### src/rtl/alu_core.sv
// ----------------------------------------------------------------------------
// alu_core
//   Registered arithmetic/logic unit with one cycle of latency. Two unsigned
//   WIDTH-bit operands and a 4-bit opcode produce a 2*WIDTH-bit result. A new
//   operation can be issued on every clock edge.
//
// Ports
//   clk     in   1          system clock, rising edge
//   reset   in   1          synchronous reset, active low
//   A       in   WIDTH      operand A, unsigned
//   B       in   WIDTH      operand B, unsigned
//   Op      in   4          operation select (see opcode localparams)
//   Result  out  2*WIDTH    registered result
// ----------------------------------------------------------------------------
module alu_core #(
    parameter int WIDTH = 8
) (
    input  logic                 clk,
    input  logic                 reset,
    input  logic [WIDTH-1:0]     A,
    input  logic [WIDTH-1:0]     B,
    input  logic [3:0]           Op,
    output logic [2*WIDTH-1:0]   Result
);

    localparam int RW  = 2 * WIDTH;
    localparam int SHW = $clog2(WIDTH);

    localparam logic [3:0] OP_ADD  = 4'd0;
    localparam logic [3:0] OP_SUB  = 4'd1;
    localparam logic [3:0] OP_MUL  = 4'd2;
    localparam logic [3:0] OP_DIV  = 4'd3;
    localparam logic [3:0] OP_MOD  = 4'd4;
    localparam logic [3:0] OP_AND  = 4'd5;
    localparam logic [3:0] OP_OR   = 4'd6;
    localparam logic [3:0] OP_XOR  = 4'd7;
    localparam logic [3:0] OP_NAND = 4'd8;
    localparam logic [3:0] OP_NOR  = 4'd9;
    localparam logic [3:0] OP_SHL  = 4'd10;
    localparam logic [3:0] OP_SHR  = 4'd11;
    localparam logic [3:0] OP_ROL  = 4'd12;
    localparam logic [3:0] OP_ROR  = 4'd13;
    localparam logic [3:0] OP_EQ   = 4'd14;
    localparam logic [3:0] OP_GT   = 4'd15;

    logic [RW-1:0]    a_ext;
    logic [RW-1:0]    b_ext;
    logic [SHW-1:0]   sh;
    logic [RW-1:0]    dbl;
    logic [RW-1:0]    rol_full;
    logic [RW-1:0]    ror_full;
    logic [RW-1:0]    result_d;
    logic [RW-1:0]    result_q;

    assign a_ext = {{WIDTH{1'b0}}, A};
    assign b_ext = {{WIDTH{1'b0}}, B};
    assign sh    = B[SHW-1:0];

    // Rotation by shifting a doubled copy of A: the upper half of a left shift
    // and the lower half of a right shift are the rotated operand.
    assign dbl      = {A, A};
    assign rol_full = dbl << sh;
    assign ror_full = dbl >> sh;

    always_comb begin
        result_d = '0;
        unique case (Op)
            OP_ADD:  result_d = a_ext + b_ext;
            OP_SUB:  result_d = a_ext - b_ext;
            OP_MUL:  result_d = a_ext * b_ext;
            OP_DIV:  result_d = (B == '0) ? {RW{1'b1}} : (a_ext / b_ext);
            OP_MOD:  result_d = (B == '0) ? a_ext : (a_ext % b_ext);
            OP_AND:  result_d = {{WIDTH{1'b0}}, A & B};
            OP_OR:   result_d = {{WIDTH{1'b0}}, A | B};
            OP_XOR:  result_d = {{WIDTH{1'b0}}, A ^ B};
            OP_NAND: result_d = {{WIDTH{1'b0}}, ~(A & B)};
            OP_NOR:  result_d = {{WIDTH{1'b0}}, ~(A | B)};
            OP_SHL:  result_d = a_ext << sh;
            OP_SHR:  result_d = a_ext >> sh;
            OP_ROL:  result_d = {{WIDTH{1'b0}}, rol_full[RW-1:WIDTH]};
            OP_ROR:  result_d = {{WIDTH{1'b0}}, ror_full[WIDTH-1:0]};
            OP_EQ:   result_d = {{(RW-1){1'b0}}, (A == B)};
            OP_GT:   result_d = {{(RW-1){1'b0}}, (A > B)};
            default: result_d = '0;
        endcase
    end

    always_ff @(posedge clk) begin
        if (!reset) begin
            result_q <= '0;
        end else begin
            result_q <= result_d;
        end
    end

    assign Result = result_q;

endmodule

### config.mk
export PLATFORM = asap7
export DESIGN_NAME = alu_core
export DESIGN_NICKNAME = d
export VERILOG_FILES = /design/src/rtl/alu_core.sv
export SDC_FILE = /design/constraint.sdc
export NUM_CORES = 1
export LEC_CHECK = 0
export BUFFER_PORTS_ARGS = -buffer_cell BUFx2_ASAP7_75t_R
export CAP_MARGIN = 20
export CORE_MARGIN = 2.5
export CORE_UTILIZATION = 40
export CORNER = WC
export CTS_CLUSTER_DIAMETER = 8
export DETAILED_ROUTE_END_ITERATION = 8
export GPL_ROUTABILITY_DRIVEN = 0
export PLACE_DENSITY = 0.64
export SKIP_LAST_GASP = 1
export SYNTH_ARGS = -nofsm -noshare
export SYNTH_HDL_FRONTEND = slang
export SYNTH_SLANG_ARGS = --single-unit
### constraint.sdc
# times in ps, capacitances in fF
create_clock -name clk -period 5790 [get_ports clk]
set_input_delay 1158 -clock clk [delete_from_list [all_inputs] [get_ports clk]]
set_output_delay 1158 -clock clk [all_outputs]
set_load 2 [all_outputs]
Word-level counts from Yosys, hierarchy flattened
Index checks and enable logic that the tools add are counted.
{"block": "op_classes", "addsub": 2, "mul": 1, "div_mod_pow": 2, "order_cmp": 1, "eq_ne": 16, "n_shift": 4, "mux": 3, "n_bitwise": 5, "reduce_logical": 2}
{"op": "$pmux W16 S16", "n": 1}
{"op": "$eq A4 B4 Y1 const B", "n": 8}
{"op": "$mux W16", "n": 2}
{"op": "$div A8 B8 Y16", "n": 1}
{"op": "$eq A4 B3 Y1 const B", "n": 4}
{"op": "$mod A8 B8 Y16", "n": 1}
{"op": "$mul A8 B8 Y16", "n": 1}
{"op": "$not A8 Y8", "n": 2}
{"op": "$shl A16 B3 Y16", "n": 1}
{"op": "$shl A8 B3 Y16", "n": 1}
{"op": "$shr A16 B3 Y8", "n": 1}
{"op": "$shr A8 B3 Y16", "n": 1}
{"op": "$add A8 B8 Y9", "n": 1}
{"op": "$sub A8 B8 Y9", "n": 1}
{"op": "$and A8 B8 Y8", "n": 1}
{"op": "$eq A4 B2 Y1 const B", "n": 2}
{"op": "$eq A8 B8 Y1", "n": 1}
{"op": "$gt A8 B8 Y1", "n": 1}
{"op": "$logic_not A8 Y1", "n": 1}
{"op": "$or A8 B8 Y8", "n": 1}
{"op": "$xor A8 B8 Y8", "n": 1}
{"op": "$eq A4 B1 Y1 const B", "n": 1}
{"op": "$logic_not A4 Y1", "n": 1}
{"block": "totals", "register_bits": 16, "input_bits": 22, "elab_cells": 37}

Longest topological paths before layout
Gate-level depths: netlist (run 1).
{"block": "logic_depth", "ltp_word": 3, "ltp_mapped": 47, "ltp_nobuf": 43}

Worst setup path after synthesis (run 1)
Ideal clock, no wire load.
{"block": "synth_path", "kind": "input -> register", "start": "input port B[0]", "end": "register result_q[2], in the netlist Result[2]", "t_arrival_ps": 3289.3, "required_ps": 5760.5, "setup_slack_ps": 2471.3, "path_stages": 44, "n_path_buf": 7, "cell_sequence": "BUFx2 > BUFx2 > BUFx2 > BUFx2 > BUFx2 > NAND2x1 > FAx1 > OR2x2 > AND4x1 > BUFx3 > OR3x1 > XNOR2x2 > FAx1 > XNOR2x2 > OR4x1 > OA21x2 > AO21x1 > AOI211x1 > [... 8 more ...] > AO221x1 > NAND2x1 > AO211x2 > AND3x1 > AO21x1 > AND2x2 > XNOR2x2 > FAx1 > OR2x2 > AO32x1 > AND4x1 > MAJx2 > MAJx2 > AO221x1 > BUFx6f > AND3x1 > XNOR2x1 > AO22x1"}
{"block": "synth_between", "elab_chain_cells": 3, "elab_cells_between_ends": 13}
{"item": "start: declaration", "line_no": "21", "source": "input logic [WIDTH-1:0] B,"}
{"item": "$mod A8 B8 Y16 (tied with other cells)", "line_no": "72", "source": "OP_MOD: result_d = (B == '0) ? a_ext : (a_ext % b_ext);"}
{"item": "$mux W16 (on tied branches)", "line_no": "72, 71"}
{"item": "$pmux W16 S16 *", "line_no": "67", "source": "unique case (Op)"}
{"item": "end signal: assignment", "line_no": "92", "source": "result_q <= result_d;"}
{"item": "end: declaration", "line_no": "53", "source": "logic [RW-1:0] result_q;"}
Every way passes the cells marked *; elsewhere a longest branch is shown, timed or not.
A chain may end at the register's enable or synchronous reset.

Worst setup path in the final report (run 1)
{"block": "layout_path", "start": "input port B[6]", "end": "register result_q[7], in the netlist Result[7]"}
The elaborated chain is that of the path after synthesis.

==> impl_metrics.yaml, run 1 <==
pwr:
  power.density_nw_per_um2: 335
  pwr-share-comb_pct: 87.6
  vdd_ir_drop_max_mv: 0.150
  p_clk_share_pct: 3.9
  p_int_mw: 0.0185
  swShare_pct: 46.2
  share_seq_of_total_power_pct: 8.5
  power.switching_mw: 0.0169
  leakagePower_nw: 1150
setup_path:
  end_kind: "flop"
  required_ps: 5858
  crit_arrival_ps: 3521
  worst_path_max_delay_cell: "OR5x1"
  worstSetupPathType: "input pin to flop"
  crit_fanout: 27
  critPathTopFamily: "simple AND/OR/NAND/NOR gates"
  cp_slowest_stage_delay_ps: 113
  cp.buffers_inverters: 2
  startpoint_type: "input pin"
layout:
  fillers: 1365
  largest_reg_flops: 16
  multi_input_area_um2: 92.1
  final_nets: 1054
  drive_gt1_share_pct: 37.9
  postLayoutCellArea_um2: 109
  synthToLayoutAreaGrowth_pct: 1.87
  seqCellArea_um2: 4.67
  n_antenna_cell: 0
logic_synthesis:
  synth_comb_area_leader: "simple AND/OR/NAND/NOR gates"
  synth_top_area_share_pct: 9.91
  synthSimpleGateAreaFrac_pct: 30.8
  ys_seq_area_share_pct: 4.36
  synthAdderAreaFrac_pct: 13.6
  synthXorXnorAreaFrac_pct: 11.1
  ys_ff_latch: 16
  syn_area_um2: 107
  ys_warn_count: 1
  synthArstFlopShare_pct: 0
  synth_largest_area_cell: "FAx1"
  synthCells: 996
  synthFlopType: "DFFHQNx1"
  syn_nets: 1070
  synth_common_cells: "INVx1 (118), AND2x2 (90), AO21x1 (82)"
  yosysMostFrequentCell: "INVx1"
  synth_area_leaders: "FAx1 (9.9%), XNOR2x2 (8.4%), AND2x2 (7.3%)"
  synth_compound_area_share_pct: 30.5
  synth_cell_types: 46
  synth_area_per_cell_um2: 0.108
clock_tree:
  cts_made_buffers: 3
  cts_setup_buffers: 0
  cts_resized: 0
  htreeDepth: 1
  cts_tree: "done"
  clock-sinks: 16
  clockBufferDepth: 2
  holdBufCountCts: 0
  clk_pin_slew_worst_paths_ps: 25
  cts_root_buf: "BUFx4"
sta:
  hold_ws_ps: 1147
  fmax_mhz: 290
  max_slew_margin_pct: 28.3
  period_share_pct: 59.6
  min_period_ps: 3454
  tightest_slew_ps: 229
  setup_viol: 0
  drv_slew: 0
  layout_setup_ws_ps: 2336
  final_hold_viol_count: 0
  tns_ps: 0
  rsz0062_at_grt: "false"
drt:
  post_drt_wl_per_cell_um: 2.70
  wl_um: 2960
  drtIter0Drc: 297
  viasPerCell: 8.47
  ant_nets: 0
  vias: 9282
  drc: 0
  drtPass1Iterations: 4
global_routing:
  grt_pass1_wl_um: 4450
  grt_max_degree: 33
  grt_pass1_vias: 8004
  grt_usage_pct: 7.42
  global_route.overflow_total: 0
outcome:
  outcome: "finished clean"
floorplan:
  ios: 38
  die_h_um: 21.4
  fp.dieW_um: 21.4
  dieArea_um2: 456
  core_um2: 260
  initial_core_util_pct: 41.2
  rows: 59
run:
  cap_violations: 0
place:
  io_buffers: 37
  hpwl_um: 2290
  dp_slack_ps: 2284
  place_area_um2: 109
hold_path:
  hold_class: "input pin to flop"
layout by cell type (no fill, tap or decap), types with 4 or more instances in the layout:
master    count
AND2x2       90
AND3x1       58
AND4x1       14
AND5x1        4
AO211x2       5
AO21x1       82
AO221x1      27
AO22x1        5
AO31x2        5
AO32x1       22
AOI211x1      8
AOI21x1      12
BUFx2        45
DFFHQNx1     16
FAx1         52
INVx1       116
MAJx2        30
NAND2x1      66
NAND3x1       4
NOR2x1       32
OA211x2      29
OA21x2       46
OA22x2        5
OAI21x1      19
OR2x2        27
OR3x1        34
OR4x1        21
OR5x1         5
XNOR2x1       4
XNOR2x2      56
XOR2x2       14
per-layer routing:
metal,vias up,share of wire [%],routed length (µm),global-route usage (%)
M1,3341,-,-,-
M2,5062,37,1080,18.3
M3,817,47,1400,14.9
M4,58,15,436,1.91
M5,4,1.2,35,0.555
M6,0,0.034,1,0
M7,-,0,0,0
metrics by stage:
stage	total power [mW]	utilization (%)	cells
detailed placement	0.0352	41.9	1093
global route	0.0382	42.0	1096
CTS	0.0366	42.0	1096
floorplan	0.0313	-	996
finish	0.0366	42.0	1096
global placement	0.0351	41.9	1093
power groups by stage:
stage	clock network (mW)	logic (mW)	registers, mW
floorplan	0	0.0281	0.00319
global placement	0	0.0319	0.00320
detailed placement	0	0.0320	0.00321
CTS	0.00146	0.0320	0.00311
global route	0.00156	0.0335	0.00312
finish	0.00144	0.0320	0.00311
kinds of logic after synthesis:
logic type               after synthesis
AO/OA/AOI/OAI                        277
XOR/XNOR                              74
adder cells (fa/ha/maj)               82
buffers and inverters                186
flip-flops                            16
AND/OR/NAND/NOR                      361
final cells by class:
type / count / area share (%)
clock buffers: 3 / 0.281
inverters: 119 / 4.81
multi-input cells: 794 / 84.4
flip-flops and latches: 16 / 4.28
well taps: 118 / 3.15
repair buffers: 46 / 3.09
final timing paths:
kind	startpoint	cells after the start	endpoint
min	reset	2	Result[9]$_SDFF_PN0_
max	B[6]	41	Result[7]$_SDFF_PN0_
(Power assumes the default switching activity.)
==> inputs of run 2 (changes only) <==
- clock period: 5790 -> 3570 ps (I/O delays scaled with it)
==> impl_metrics.yaml, run 2 (synthesis results as in run 1) <==
pwr:
  pwr-share-comb_pct: 87.6
  vdd_ir_drop_max_mv: 0.244
  share_seq_of_total_power_pct: 8.5
  power.density_nw_per_um2: 539
  p_clk_share_pct: 3.9
  swShare_pct: 46.9
  p_int_mw: 0.0300
  fin_total_pwr_mw: 0.0588
  leakagePower_nw: 1150
  power.switching_mw: 0.0276
setup_path:
  startpoint_type: "input pin"
  cp_slowest_stage_delay_ps: 113
  critPathTopFamily: "simple AND/OR/NAND/NOR gates"
  crit_arrival_ps: 3076
  worst_path_max_delay_cell: "OR5x1"
  end_kind: "flop"
  required_ps: 3637
  crit_fanout: 27
  cp.buffers_inverters: 2
  worstSetupPathType: "input pin to flop"
hold_path:
  hold_class: "input pin to flop"
layout:
  multi_input_area_um2: 92.1
  final_nets: 1054
  seqCellArea_um2: 4.67
  drive_gt1_share_pct: 37.9
  largest_reg_flops: 16
  fillers: 1346
  layout_common_cells: "INVx1 (116), AND2x2 (90), AO21x1 (82), NAND2x1 (66), AND3x1 (58)"
  n_antenna_cell: 0
  layout_commonest_cell: "INVx1"
  synthToLayoutAreaGrowth_pct: 1.87
sta:
  tightest_slew_ps: 236
  tns_ps: 0
  setup_viol: 0
  drv_slew: 0
  rsz0062_at_grt: "false"
  max_slew_margin_pct: 26.1
  final_hold_viol_count: 0
  fmax_mhz: 332
  period_share_pct: 84.3
  min_period_ps: 3009
drt:
  ant_nets: 0
  drc: 0
  viasPerCell: 8.59
  drtIter0Drc: 334
  post_drt_wl_per_cell_um: 2.72
  wl_m2_um: 1040
  dr_wl_m3_um: 1410
  drtPass1Iterations: 6
  vias: 9413
  highest_layer: "M6"
  m4_length_um: 489
  wl_um: 2980
clock_tree:
  cts_root_buf: "BUFx4"
  clock-sinks: 16
  cts_setup_buffers: 0
  clk_pin_slew_worst_paths_ps: 25
  cts_tree: "done"
  cts_resized: 0
  holdBufCountCts: 0
  htreeDepth: 1
  clockBufferDepth: 2
  cts_made_buffers: 3
floorplan:
  core_um2: 260
  initial_core_util_pct: 41.2
  rows: 59
  ios: 38
  dieArea_um2: 456
  die_h_um: 21.4
  fp.dieW_um: 21.4
place:
  io_buffers: 37
  hpwl_um: 2300
global_routing:
  grt_usage_pct: 7.51
  grt_pass1_wl_um: 4480
  grt_pass1_vias: 8014
  global_route.overflow_total: 0
  grt_max_degree: 33
run:
  cap_violations: 0
outcome:
  outcome: "finished clean"
## run 2: cell counts in the layout (fill, tap and decap cells not counted)
Identical to the previous run, type by type.
## run 2: final timing paths
path	start	to	slack, ps	depth (start not counted)
setup / recovery	B[6]	Result[7]$_SDFF_PN0_	561	41
hold / removal	reset	Result[9]$_SDFF_PN0_	701	2
## run 2: area by class of cell
class	instances	share of cell area, %
sequential	16	4.28
inverter	119	4.81
clock buffer	3	0.281
timing repair buffer	46	3.09
multi-input combinational	794	84.4
tap	118	3.15
## run 2: stage by stage
stage	worst slack (ps)	util, %	cell area (µm²)	cells	hold slack, ps
2_1_floorplan	695	-	107	996	741
3_3_place_gp	543	41.9	109	1093	780
3_5_place_dp	510	41.9	109	1093	780
4_1_cts	586	42.0	109	1096	700
5_1_grt	502	42.0	109	1096	702
6_report	561	42.0	109	1096	701
## run 2: routing by layer
metal	vias to the layer above	track usage [%]
M1	3340	-
M2	5137	18.5
M3	875	15.0
M4	59	1.96
M6	0	0
M5	2	0.686
M7	-	0
## run 2: power groups by stage
stage / registers (mW) / logic, mW / clock network [mW]
3_5_place_dp: 0.00517 / 0.0513 / 0
3_3_place_gp: 0.00517 / 0.0510 / 0
5_1_grt: 0.00503 / 0.0537 / 0.00251
2_1_floorplan: 0.00515 / 0.0449 / 0
4_1_cts: 0.00502 / 0.0513 / 0.00237
6_report: 0.00501 / 0.0515 / 0.00229
